### config.mk
export PLATFORM = ihp-sg13g2
export DESIGN_NAME = mem_access_stage
export DESIGN_NICKNAME = d
export VERILOG_FILES = /design/src/rtl/mem_access_stage.sv
export SDC_FILE = /design/constraint.sdc
export NUM_CORES = 1
export LEC_CHECK = 0
export CAP_MARGIN = 25
export CORE_UTILIZATION = 65
export CTS_BUF_LIST = sg13g2_buf_4 sg13g2_buf_8
export CTS_CLUSTER_DIAMETER = 200
export DETAILED_ROUTE_END_ITERATION = 6
export DONT_BUFFER_PORTS = 1
export HOLD_SLACK_MARGIN = 0.1
export PLACE_DENSITY = 0.88
export SLEW_MARGIN = 25
export SYNTH_ARGS = -nofsm -noshare
export SYNTH_HDL_FRONTEND = slang
export SYNTH_SLANG_ARGS = --single-unit
export TNS_END_PERCENT = 20
### constraint.sdc
create_clock -name clkIn -period 3.15 [get_ports clkIn]
set_input_delay 0.315 -clock clkIn [delete_from_list [all_inputs] [get_ports clkIn]]
set_output_delay 0.315 -clock clkIn [all_outputs]
set_load 0.01 [all_outputs]
### src/rtl/mem_access_stage.sv
// MEM-stage data-memory access unit: turns load/store controls into a req/ack bus transaction
// and stalls the pipeline until it completes. Optional MISALIGN_TRAP_EN traps misaligned ops.
module mem_access_stage #(
  parameter int unsigned TIMEOUT_CYCLES = 16,
  parameter int unsigned ADDR_W         = 32
) (
  input  logic              clkIn,
  input  logic              resetn,
  input  logic              memValid,
  input  logic              memRead,
  input  logic              memWrite,
  input  logic [2:0]        funct3,
  input  logic [ADDR_W-1:0] addrIn,
  input  logic [31:0]       storeDataIn,
  output logic              busReq,
  output logic              busWe,
  output logic [ADDR_W-1:0] busAddr,
  output logic [31:0]       busWdata,
  output logic [3:0]        busBe,
  input  logic [31:0]       busRdata,
  input  logic              busAck,
  output logic [31:0]       loadDataOut,
  output logic              stallOut,
  output logic              busErrOut,
  output logic              misalignOut
);

  localparam int unsigned CntW = (TIMEOUT_CYCLES > 2) ? $clog2(TIMEOUT_CYCLES) : 1;
  localparam logic [CntW-1:0] CntMax = CntW'(TIMEOUT_CYCLES - 1);

  typedef enum logic [1:0] {StIdle, StReq, StDone} state_e;

  state_e            state_q;
  logic [CntW-1:0]   cnt_q;
  logic              req_q;
  logic              we_q;
  logic [ADDR_W-1:0] addr_q;
  logic [31:0]       wdata_q;
  logic [3:0]        be_q;
  logic              ld_q;
  logic [2:0]        f3_q;
  logic [1:0]        off_q;
  logic [31:0]       load_data_q;
  logic              bus_err_q;

  logic              mem_op;
  logic [1:0]        off;
  logic [1:0]        off_eff;
  logic [3:0]        be_d;
  logic [31:0]       wdata_d;
  logic              we_d;
  logic [31:0]       shifted;
  logic [31:0]       ext_data;

  assign mem_op = memValid & (memRead | memWrite);
  assign off    = addrIn[1:0];

  // Request decode; misaligned half/word offsets are forced down to natural alignment.
  always_comb begin
    off_eff = off;
    be_d    = 4'b0000;
    wdata_d = storeDataIn;
    we_d    = memWrite;
    case (funct3[1:0])
      2'b00: begin
        be_d    = 4'b0001 << off;
        wdata_d = {4{storeDataIn[7:0]}};
      end
      2'b01: begin
        off_eff = {off[1], 1'b0};
        be_d    = 4'b0011 << off_eff;
        wdata_d = {2{storeDataIn[15:0]}};
      end
      2'b10: begin
        off_eff = 2'b00;
        be_d    = 4'b1111;
      end
      default: begin
        off_eff = 2'b00;
        be_d    = 4'b0000;
        we_d    = 1'b0;
      end
    endcase
  end

  always_comb begin
    shifted  = busRdata >> {off_q, 3'b000};
    ext_data = busRdata;
    case (f3_q[1:0])
      2'b00: ext_data = f3_q[2] ? {24'h0, shifted[7:0]} : {{24{shifted[7]}}, shifted[7:0]};
      2'b01: ext_data = f3_q[2] ? {16'h0, shifted[15:0]} : {{16{shifted[15]}}, shifted[15:0]};
      default: ext_data = busRdata;
    endcase
  end

`ifdef MISALIGN_TRAP_EN
  logic misalign_q;
  logic misaligned;

  assign misaligned = ((funct3[1:0] == 2'b01) & off[0]) |
                      ((funct3[1:0] == 2'b10) & (off != 2'b00));
  assign misalignOut = misalign_q;
`else
  assign misalignOut = 1'b0;
`endif

  always_ff @(posedge clkIn) begin
    if (!resetn) begin
      state_q     <= StIdle;
      cnt_q       <= '0;
      req_q       <= 1'b0;
      we_q        <= 1'b0;
      addr_q      <= '0;
      wdata_q     <= '0;
      be_q        <= 4'b0000;
      ld_q        <= 1'b0;
      f3_q        <= 3'b000;
      off_q       <= 2'b00;
      load_data_q <= '0;
      bus_err_q   <= 1'b0;
`ifdef MISALIGN_TRAP_EN
      misalign_q  <= 1'b0;
`endif
    end else begin
      unique case (state_q)
        StIdle: begin
          if (mem_op) begin
`ifdef MISALIGN_TRAP_EN
            if (misaligned) begin
              state_q     <= StDone;
              misalign_q  <= 1'b1;
              load_data_q <= '0;
              bus_err_q   <= 1'b0;
            end else
`endif
            begin
              state_q <= StReq;
              cnt_q   <= '0;
              req_q   <= 1'b1;
              we_q    <= we_d;
              addr_q  <= {addrIn[ADDR_W-1:2], 2'b00};
              wdata_q <= wdata_d;
              be_q    <= be_d;
              ld_q    <= memRead;
              f3_q    <= funct3;
              off_q   <= off_eff;
            end
          end
        end
        StReq: begin
          cnt_q <= cnt_q + 1'b1;
          // An ack arriving on the expiry cycle still completes the access normally.
          if (busAck) begin
            req_q     <= 1'b0;
            bus_err_q <= 1'b0;
            if (ld_q) begin
              load_data_q <= ext_data;
            end
`ifdef MISALIGN_TRAP_EN
            misalign_q <= 1'b0;
`endif
            state_q <= StDone;
          end else if (cnt_q == CntMax) begin
            req_q       <= 1'b0;
            load_data_q <= '0;
            bus_err_q   <= 1'b1;
`ifdef MISALIGN_TRAP_EN
            misalign_q  <= 1'b0;
`endif
            state_q     <= StDone;
          end
        end
        StDone: state_q <= StIdle;
        default: state_q <= StIdle;
      endcase
    end
  end

  assign stallOut    = ((state_q == StIdle) & mem_op) | (state_q == StReq);
  assign busReq      = req_q;
  assign busWe       = we_q;
  assign busAddr     = addr_q;
  assign busWdata    = wdata_q;
  assign busBe       = be_q;
  assign loadDataOut = load_data_q;
  assign busErrOut   = bus_err_q;

endmodule

== Yosys cells after proc, flatten, opt, wreduce, memory -nomap -nowiden ==
Cells that the tools add are included.
Operators by class
  bitwise logic cells: 4
  $add $sub $neg: 1
  shift operators: 3
  reduce and logical (&&, ||, !) cells: 12
  equal/unequal tests: 8
  mux-type cells: 22
Operators by type and width (count)
  $mux 32: 5
  $pmux 32 s2: 2
  $shr 32x5->16: 1
  $pmux 4 s3: 1
  $pmux 2 s2: 2
  $pmux 4 s2: 1
  $reduce_and 2->1: 4
  $eq 2x1->1 const B: 3
  $logic_not 2->1: 3
  $mux 1: 6
  $mux 2: 3
  $reduce_and 3->1: 2
  $add 4x1->4 const B: 1
  $eq 4x4->1 const B: 1
  $mux 4: 1
  $reduce_bool 2->1: 2
  $shl 1x2->4 const A: 1
  $shl 2x2->4 const A: 1
  $ne 3x3->1 const B: 1
  $reduce_or 3->1: 1
  $and 1x1->1: 2
  $eq 2x2->1 const B: 1
  $ne 2x1->1 const B: 1
  $ne 2x2->1 const B: 1
  2 further kinds: 3
Storage, ports and cells
  register bits after elaboration: 113
  output and inout bits: 105
  logic and storage cells: 62
  bits of input ports: 105

== Depth between registers and ports, before layout ==
Gate-level depths: netlist of the first run.
  depth after elaboration: 5
  gate-level depth with buffers: 7
  gate-level depth less buffers: 4

== Worst setup path before layout of the first run ==
No wires, ideal clock.
  path type: input to register
  start point: input port busAck
  end point: register load_data_q[16] (netlist: loadDataOut[16])
  data required time: 3.031 ns
  stages on the path: 7
  slack: 2.060 ns
  setup time: 0.119 ns
  buffers on the path: 3
  arrival: 0.971 ns
  cells stage by stage: nand3b_1 buf_4 or4_1 a21o_2 buf_8 buf_16 nand3_1
Between the ends
  word-level cells in the longest chain between the ends: 2
  elaborated cells between the ends (all ways): 4
  classes of those cells: eq/ne (1); mux (1); reduce/logical (2)
RTL lines
  start, declared: line 21  | input logic busAck,
  $ne 2x1->1 (no source line) or $reduce_bool 2->1 (tied branches)
  $reduce_and 3->1 (no source line)
  end signal, assigned: line 157  | load_data_q <= ext_data;
  end, declared: line 43  | logic [31:0] load_data_q;
Several ways; a longest one is shown, not always the timed one.
A chain may end at the register's enable or synchronous reset.

==> impl_metrics.toml, run 1 <==
[outcome]
status = "complete, but fails checks"
violations = "max-fanout violations"

[detailed_routing]
wl_metal3_um = 11650
wl_per_cell_um = 32.75
vias = 5848
drt-pass1-iter-count = 6
via_per_inst = 6.512
wirelength_um = 29410
drc = 0
postRouteAntennaNets = 0
drt-initial-drc-count = 576
wl_metal4_um = 2674
drt-metal2-wl_um = 14840

[layout]
drive_gt1_share_pct = 6.347
antenna_cells = 0
nFillCells = 521
multi_input_area_um2 = 4474
seq_area_um2 = 5536
final_nets = 990
area_growth_pct = 26.49

[timing]
rsz0062_at_grt = "no"
setup_ws_ns = 1.252
fanout_violations = 1
timing.slew.headroom_pct = 83.67
fin_tns_setup_ns = 0
max_freq_mhz = 526.9
setup_viol = 0
maxSlewViolCount = 0
tightestPinTransition_ns = 0.4095
fin_crit_sh_pct = 60.25
timing.final.crit_period_ns = 1.898
finalHoldViolCount = 0
whs_ns = 0.1090
finalClockSkew_ns = 0.01298

[min_path]
min_path_type = "input pin to flop"

[global_routing]
grt_pass1_wl_um = 42880
antenna_found_initial = 0
grt_max_degree = 17
grtUsageTotal_pct = 14.63
grt_pass1_vias = 5541
overflow = 0

[floorplan]
rows = 33
fp.dieArea_um2 = 26660
nWellTaps = 0
initial_core_util_pct = 67.15
die_h_um = 163.3
io_pins = 210
die_w_um = 163.3
coreArea_um2 = 15930

[worst_setup_path]
cp_max_fo = 8
worst_path_dominant_cell_family = "buffers and inverters"
cpPeakStageDelay_ns = 0.41
worst_path_most_repeated_cell = "buf_1"
critPathSlowestCell = "dlygate4sd3_1"
end_kind = "flop"
path_class = "input pin to flop"
startpoint_type = "input pin"
required_ns = 3.45
critical_path_arrival_ns = 2.20
crit_chain = "dlygate4sd3_1, buf_1, inv_1, a21oi_1, buf_1, buf_1, buf_1, nand3_1, nand3_1"
path_buf_inv = 6

[placed_design]
dp_hpwl_um = 19110
pre_cts_ws_ns = 1.504
gp_congestion = 0.6419
io_buffers = 0

[power_and_ir_drop]
pwr-share-seq_pct = 57.3
powerDensity_nw_per_um2 = 267.7
peakVddDrop_v = 0.003498
internal_power_w = 0.002944
p_sw_w = 0.0006776
switching_share_pct = 18.71
power.share.clock_pct = 34.5
p_leak_nw = 261.2
pwr-share-comb_pct = 8.2

[synth]
seq_area_frac_synth_pct = 51.77
ys.flop_type = "dfrbpq_1"
yosysTopAreaCellShare_pct = 51.77
synth.distinct_cells = 33
postSynthCellCount = 637
ys_seq_elements = 113
yosysTopAreaCell = "dfrbpq_1"
ys_warn_count = 1
yosysMostFrequentCell = "dfrbpq_1"
synth_top_cells_by_area = "dfrbpq_1, mux2_1, a21oi_1"
syn_avg_cell_area_um2 = 16.79
ys_top_cells_by_count = "dfrbpq_1, nand2_1, a21oi_1"
syn_area_um2 = 10690

[clock_tree]
cts.path.max_buffers = 3
numClockSinks = 113
cts-root-buf = "buf_4"
clock_latency_ns = 0.43
clk_pin_slew_ns = 0.04
htree_num_levels = 5
cts_setup_buffers = 0
cts_tree = "done"
cts_buffers = 49

[flow_run]
max-cap-violations = 0
-- power by group through the flow --
stage	sequential, W	clock [W]	combinational (W)
floorplan	0.00207	0	0.000190
global placement	0.00209	0	0.000201
detailed placement	0.00210	0	0.000210
CTS	0.00208	0.00122	0.000275
global route	0.00208	0.00132	0.000321
finish	0.00207	0.00125	0.000298
-- logic make-up (layout without fill, tap and decap cells) --
logic type	after synthesis	count (layout)	share of synthesized area (%)
multiplexers	40	40	6.804
AO/OA/AOI/OAI	121	121	10.57
flip-flops	113	113	51.77
other	2	116	0.1357
buffers and inverters	61	208	6.261
AND/OR/NAND/NOR	300	300	24.47
-- routing by layer --
layer / GRT usage, % / part of all wire [%] / vias to the layer above
Metal1: - / - / 2643
Metal4: 1.086 / 9.1 / 33
Metal2: 39.76 / 50 / 2738
Metal3: 19.83 / 40 / 434
Metal5: 0.2566 / 0.84 / -
-- stage by stage --
stage          std cells  power (W)  area, um2  utilization [%]
3_3_place_gp         755   0.002294      11310            71.00
6_report             898   0.003621      13530            84.93
4_1_cts              894   0.003573      13470            84.58
3_5_place_dp         755   0.002307      11310            71.00
5_1_grt              898   0.003724      13530            84.93
2_1_floorplan        751   0.002264      11520                -
-- final timing paths --
path	cells past startpoint	slack (ns)	end	start
worst max-delay path	9	1.25	loadDataOut[20]	resetn
worst min-delay path	3	0.11	busBe[0]	addrIn[1]
worst min register to register	2	0.30	off_q[1]	off_q[1]
worst max register to register	7	1.38	f3_q[0]	state_q[0]
-- timing repair --
| item | in CTS | in global routing |
|---|---|---|
| hold endpoints to repair | 87 | 2 |
| gates resized for setup | 0 | 0 |
| hold buffers | 75 | 3 |
-- worst min-delay path, delay by kind of cell --
family	cells	cell delay, ns
AO/OA/AOI/OAI	2	0.11
AND/OR/NAND/NOR	1	0.06
-- cells in the final DEF (no fill, tap or decap), types with 3 or more instances in the layout --
cell type / netlist / final
nor2_1: 21 / 21
nand2_1: 87 / 87
buf_8: 4 / 16
nand3b_1: 4 / 4
tiehi: 1 / 113
nor2b_1: 8 / 8
inv_1: 9 / 24
nand3_1: 53 / 53
tielo: 1 / 3
buf_4: 10 / 33
a22oi_1: 10 / 10
nor3_1: 9 / 9
mux2_1: 39 / 39
dfrbpq_1: 113 / 113
and2_1: 25 / 25
dlygate4sd3_1: 0 / 78
a21oi_1: 76 / 76
or3_1: 7 / 7
nand2b_1: 70 / 70
o21ai_1: 32 / 32
nand4_1: 9 / 9
buf_1: 19 / 56
-- final cells by class --
cell class,count,share of cell area (%)
repair buffers,134,12.42
clock inverters,15,0.6036
tie cells,116,6.224
multi-input cells,461,33.08
inverters,10,0.4158
flip-flops and latches,113,40.93
clock buffers,49,6.331
-- sequential cells by signal (all words and copies together) (netlist names) --
| name | cells |
|---|---|
| cnt_q | 4 |
| busReq | 1 |
| busBe | 4 |
| state_q | 2 |
| busAddr | 30 |
| busErrOut | 1 |
| loadDataOut | 32 |
| busWe | 1 |
| ld_q | 1 |
| busWdata | 32 |
| off_q | 2 |
| f3_q | 3 |
Power figures use the tool's default switching activity.
==> inputs of run 2 (changes only) <==
--- a/config.mk
+++ b/config.mk
@@ -6,13 +6,13 @@
 export NUM_CORES = 1
 export LEC_CHECK = 0
 export CAP_MARGIN = 25
-export CORE_UTILIZATION = 65
+export CORE_UTILIZATION = 58
 export CTS_BUF_LIST = sg13g2_buf_4 sg13g2_buf_8
 export CTS_CLUSTER_DIAMETER = 200
 export DETAILED_ROUTE_END_ITERATION = 6
 export DONT_BUFFER_PORTS = 1
 export HOLD_SLACK_MARGIN = 0.1
-export PLACE_DENSITY = 0.88
+export PLACE_DENSITY = 0.83
 export SLEW_MARGIN = 25
 export SYNTH_ARGS = -nofsm -noshare
 export SYNTH_HDL_FRONTEND = slang
==> constraint.sdc (replaced) <==
create_clock -name clkIn -period 1.6 [get_ports clkIn]
set_input_delay 0.16 -clock clkIn [delete_from_list [all_inputs] [get_ports clkIn]]
set_output_delay 0.16 -clock clkIn [all_outputs]
set_load 0.01 [all_outputs]
==> run 2 against run 1 <==
Net effect:
- the flow still finishes with violations (max-fanout violations)
- sequential power increased by 98%
- critical endpoint is now busWdata[28]
- largest cell class unchanged
- cell area increased by 4.9%
- clock-buffer cell count unchanged
- register-to-register slack got worse by 1.3 ns
- critical path depth decreased by 1
- wire length increased by 1.4%
- total power increased by 99%
==> impl_metrics.toml, run 2 (synthesis gave the netlist of run 1 again) <==
[outcome]
status = "complete, but fails checks"
violations = "max-fanout violations"

[layout]
postLayoutCellArea_um2 = 14190
antenna_cells = 0
post-route-util_pct = 79.21
area_growth_pct = 32.64
nFillCells = 634
final_nets = 1031
stdcell_count = 939
drive_gt1_share_pct = 7.135
most-common-layout-cells = "dfrbpq_1, tiehi, dlygate4sd3_1"

[power_and_ir_drop]
p_leak_nw = 355.2
switching_share_pct = 18.95
internal_power_w = 0.005851
pwr-share-comb_pct = 9.3
powerDensity_nw_per_um2 = 509.0
p_total_w = 0.007220
power.share.clock_pct = 34.1
pwr-share-seq_pct = 56.6
p_sw_w = 0.001368
peakVddDrop_v = 0.006871

[floorplan]
nWellTaps = 0
fp.dieArea_um2 = 29170
coreArea_um2 = 17910
die_h_um = 170.8
rows = 35
io_pins = 210
die_w_um = 170.8
initial_core_util_pct = 59.72

[timing]
max_freq_mhz = 656.6
finalHoldViolCount = 0
tightestPinTransition_ns = 0.4109
finalClockSkew_ns = 0.01467
maxSlewViolCount = 0
setup_viol = 0
fanout_violations = 1
timing.slew.headroom_pct = 83.61
timing.final.crit_period_ns = 1.523
fin_crit_sh_pct = 95.19

[min_path]
whs_endpoint = "busWdata[31]"
holdPathStages = 4
min_path_type = "input pin to flop"
holdCritStartpoint = "funct3[0]"

[placed_design]
gp_congestion = 0.5883
dp_hpwl_um = 19360
io_buffers = 0
dpl.cell_count = 761
place_area_um2 = 11410

[detailed_routing]
via_per_inst = 6.317
drt-initial-drc-count = 582
wl_per_cell_um = 31.76
wirelength_um = 29820
drt-pass1-iter-count = 5
vias = 5932
drc = 0
postRouteAntennaNets = 0

[worst_setup_path]
end_kind = "flop"
reg2reg_depth = 7
path_class = "input pin to flop"
regToRegEndpoint = "loadDataOut[1]"
r2r_setup_slack_ns = 0.08
critical_path_arrival_ns = 1.82
r2r-start = "off_q[1]"
required_ns = 1.90
startpoint_type = "input pin"
cp_max_fo = 8

[clock_tree]
clock_latency_ns = 0.43
cts_tree = "done"
cts.path.max_buffers = 3
cts_setup_buffers = 0
clk_pin_slew_ns = 0.04
cts_buffers = 49
numClockSinks = 113
cts-root-buf = "buf_4"
htree_num_levels = 5

[global_routing]
grt_max_degree = 17
grt_pass1_wl_um = 44630
grtUsageTotal_pct = 13.83
antenna_found_initial = 0
overflow = 0
grt_pass1_vias = 5703

[flow_run]
max-cap-violations = 0
## run 2: cell count changes in the layout (fill, tap and decap cells not counted)
cell / previous run / this run
dlygate4sd3_1: 78 / 110
buf_4: 33 / 34
nand2b_2: 0 / 1
nand2b_1: 70 / 69
buf_8: 16 / 19
buf_2: 0 / 5
## run 2: how the worst max path moves through the flow
| stage | from | end | slack [ns] | cells after the start |
|---|---|---|---|---|
| floorplan | off_q[1] | loadDataOut[16] | 0.58 | 7 |
| global placement | cnt_q[0] | loadDataOut[12] | 0.35 | 5 |
| CTS | off_q[1] | loadDataOut[1] | 0.02 | 7 |
| finish | funct3[1] | busWdata[28] | 0.08 | 8 |
| global route | off_q[1] | loadDataOut[1] | -0.007 | 7 |
| detailed placement | cnt_q[0] | loadDataOut[10] | 0.29 | 5 |
## run 2: metrics by stage
step                      setup WS, ns  hold WS (ns)   TNS (ns)
after floorplan                 0.5843        0.2658          0
after global placement          0.3536        0.2527          0
after detailed placement        0.2877        0.2552          0
after CTS                      0.02108        0.1018          0
after global routing         -0.006524        0.1008  -0.006524
final                          0.07695        0.1143          0
## run 2: power by group through the flow
stage,clock [W],sequential [W],combinational [W]
6_report,0.00246,0.00409,0.000673
5_1_grt,0.00260,0.00410,0.000725
4_1_cts,0.00242,0.00409,0.000627
3_5_place_dp,0,0.00413,0.000425
3_3_place_gp,0,0.00412,0.000407
2_1_floorplan,0,0.00408,0.000373
## run 2: routing by layer
metal	global-route usage [%]	share of wire, %	up-vias	routed length, um
Metal5	0	0.0034	-	1
Metal4	1.875	9.0	2	2689
Metal3	18.79	39	396	11660
Metal2	36.92	52	2800	15470
Metal1	-	-	2734	-
## run 2: what timing repair did
action	4_1_cts	5_1_grt
setup endpoints to repair	0	2
gates resized for setup	0	3
hold endpoints to repair	112	0
hold buffers	110	0
## run 2: critical path, stage by stage
cell and delay [ns]:
dlygate4sd3_1 0.41, buf_1 0.17, inv_1 0.20, buf_2 0.20, mux2_1 0.19, dlygate4sd3_1 0.39, nand2_1 0.06, a21oi_1 0.06
## run 2: final cells by class
class / count / area [um2] / share of cell area, %
flip-flops and latches: 113 / 5536 / 39.03
tie cells: 116 / 841.9 / 5.935
clock inverters: 15 / 81.65 / 0.5756
multi-input cells: 461 / 4480 / 31.58
inverters: 10 / 56.25 / 0.3965
clock buffers: 49 / 856.4 / 6.037
repair buffers: 175 / 2333 / 16.45
==> inputs of run 3 (changes only) <==
--- a/config.mk
+++ b/config.mk
@@ -5,6 +5,7 @@
 export SDC_FILE = /design/constraint.sdc
 export NUM_CORES = 1
 export LEC_CHECK = 0
+export ABC_AREA = 1
 export CAP_MARGIN = 25
 export CORE_UTILIZATION = 58
 export CTS_BUF_LIST = sg13g2_buf_4 sg13g2_buf_8
==> run 3 against run 2 <==
Net effect:
- the run ends with max-fanout violations, negative setup slack unresolved
- clock-buffer cell count stayed put
- largest cell class unchanged
- critical path type unchanged
- area after synthesis increased by 3.1%
- via count up 22%
==> impl_metrics.toml, run 3 <==
[outcome]
status = "complete, but fails checks"
violations = "max-fanout violations, negative setup slack"

[synth]
synth_compound_area_share_pct = 21.18
synth.distinct_cells = 26
yosysTopAreaCellShare_pct = 50.19
synth_top_cells_by_area = "dfrbpq_1, a21oi_1, o21ai_1"
syn_avg_cell_area_um2 = 15.26
synthMuxAreaShare_pct = 0
synth_simple_gate_area_share_pct = 17.93
yosysTopAreaCell = "dfrbpq_1"
ys_seq_elements = 113
synth_xor_area_share_pct = 0
seq_area_frac_synth_pct = 50.19
postSynthCellCount = 723
ys_warn_count = 1
yosysMostFrequentCell = "a21oi_1"
ys.flop_type = "dfrbpq_1"
syn_area_um2 = 11030
ys_top_cells_by_count = "a21oi_1, dfrbpq_1, nand2_1"
synth_comb_area_leader = "compound AO/OA/AOI/OAI gates"

[detailed_routing]
drt-initial-drc-count = 785
drc = 0
vias = 7222
wirelength_um = 37860
wl_metal4_um = 6665
via_per_inst = 6.699
postRouteAntennaNets = 0
drt-metal2-wl_um = 17590
drt-pass1-iter-count = 5
wl_metal3_um = 13460
wl_per_cell_um = 35.12

[timing]
fin_crit_sh_pct = 100.7
whs_ns = 0.1432
timing.slew.headroom_pct = 83.48
setup_viol = 1
rsz0062_at_grt = "yes"
fanout_violations = 1
timing.final.crit_period_ns = 1.611
setup_ws_ns = -0.01120
maxSlewViolCount = 0
finalClockSkew_ns = 0.01492
fin_tns_setup_ns = -0.01120
finalHoldViolCount = 0
tightestPinTransition_ns = 0.4143
max_freq_mhz = 620.7

[worst_setup_path]
path_class = "input pin to flop"
critical_path_arrival_ns = 1.89
cp_max_fo = 10
reg2reg_depth = 8
startpoint_type = "input pin"
required_ns = 1.88
end_kind = "flop"

[clock_tree]
htree_num_levels = 5
cts-root-buf = "buf_4"
numClockSinks = 113
cts.path.max_buffers = 3
clock_latency_ns = 0.44
cts_buffers = 49
cts_tree = "done"
clk_pin_slew_ns = 0.05

[power_and_ir_drop]
switching_share_pct = 22.23
p_total_w = 0.007722
p_leak_nw = 359.3
power.share.clock_pct = 32.7
powerDensity_nw_per_um2 = 502.7
internal_power_w = 0.006005
peakVddDrop_v = 0.009456
pwr-share-seq_pct = 54.1
p_sw_w = 0.001716
pwr-share-comb_pct = 13.2

[floorplan]
rows = 36
fp.dieArea_um2 = 29890
nWellTaps = 0
io_pins = 210
initial_core_util_pct = 59.04
die_h_um = 172.9
coreArea_um2 = 18680
die_w_um = 172.9

[min_path]
holdPathStages = 7
min_path_type = "input pin to flop"

[placed_design]
io_buffers = 0
dp_hpwl_um = 19930
gp_congestion = 0.5525

[layout]
most-common-layout-cells = "dlygate4sd3_1, a21oi_1, tiehi"
drive_gt1_share_pct = 13.17
post-route-util_pct = 82.23
nFillCells = 592
antenna_cells = 0
final_nets = 1170
area_growth_pct = 39.27
layout_commonest_cell = "dlygate4sd3_1"

[global_routing]
grt_pass1_wl_um = 53140
overflow = 0
antenna_found_initial = 0
grtUsageTotal_pct = 15.95
grt_pass1_vias = 6670
grt_max_degree = 38

[flow_run]
max-cap-violations = 0
==> run 3: per-stage QoR <==
| step | std cells | area, um2 | setup slack (ns) |
|---|---|---|---|
| after global routing | 1078 | 15360 | -0.04623 |
| final | 1078 | 15360 | -0.01120 |
| after detailed placement | 838 | 11620 | 0.2118 |
| after global placement | 838 | 11620 | 0.2736 |
| after CTS | 1062 | 15170 | 0.01286 |
| after floorplan | 837 | 11860 | 0.5755 |
==> run 3: worst max-delay path, stage by stage <==
cell	delay [ns]
dlygate4sd3_1	0.41
buf_2	0.15
buf_2	0.16
inv_2	0.13
nand2_2	0.10
nor2_2	0.09
a221oi_1	0.07
dlygate4sd3_1	0.45
a21oi_1	0.18
==> run 3: per-layer routing <==
metal | up-vias | share of wire, % | GRT usage [%]
Metal5 | - | 0.38 | 0
Metal4 | 34 | 18 | 5.394
Metal3 | 731 | 36 | 19.59
Metal2 | 3398 | 46 | 42.27
Metal1 | 3059 | - | -
==> run 3: what timing repair did <==
action                                 in CTS  in global routing
resized for setup                           0                 29
hold buffers                              160                  2
setup endpoints to repair                   0                 56
endpoints found under the hold margin     113                  1
setup buffers                               0                  6
==> run 3: cell families after synthesis <==
kind of cell           Yosys count
AOI/OAI and AO/OA              238
and+or+nand+nor                238
buffers and inverters          132
DFF                            113
other                            2
==> run 3: path summary, 6_finish.rpt <==
kind | start | endpoint | slack (ns)
setup / recovery | funct3[1] | busWdata[25] | -0.01
hold / removal | busRdata[21] | loadDataOut[5] | 0.14
setup reg to reg | state_q[1] | busWdata[25] | 0.03
hold reg to reg | cnt_q[1] | cnt_q[1] | 0.31
==> run 3: cell type report <==
type | count | area [um2] | area share [%]
Clock buffer | 49 | 856.4 | 5.575
Clock inverter | 15 | 81.65 | 0.5315
Inverter | 75 | 426.4 | 2.776
Multi-Input combinational cell | 476 | 4351 | 28.33
Sequential cell | 113 | 5539 | 36.06
Tie cell | 116 | 841.9 | 5.481
Timing Repair Buffer | 234 | 3264 | 21.25
==> run 3: power groups by stage <==
stage,Combinational (W),Sequential (W),Clock (W)
2_1_floorplan,0.000509,0.00416,0
3_3_place_gp,0.000523,0.00420,0
3_5_place_dp,0.000549,0.00421,0
4_1_cts,0.000870,0.00417,0.00243
5_1_grt,0.00109,0.00418,0.00265
6_report,0.00102,0.00417,0.00253
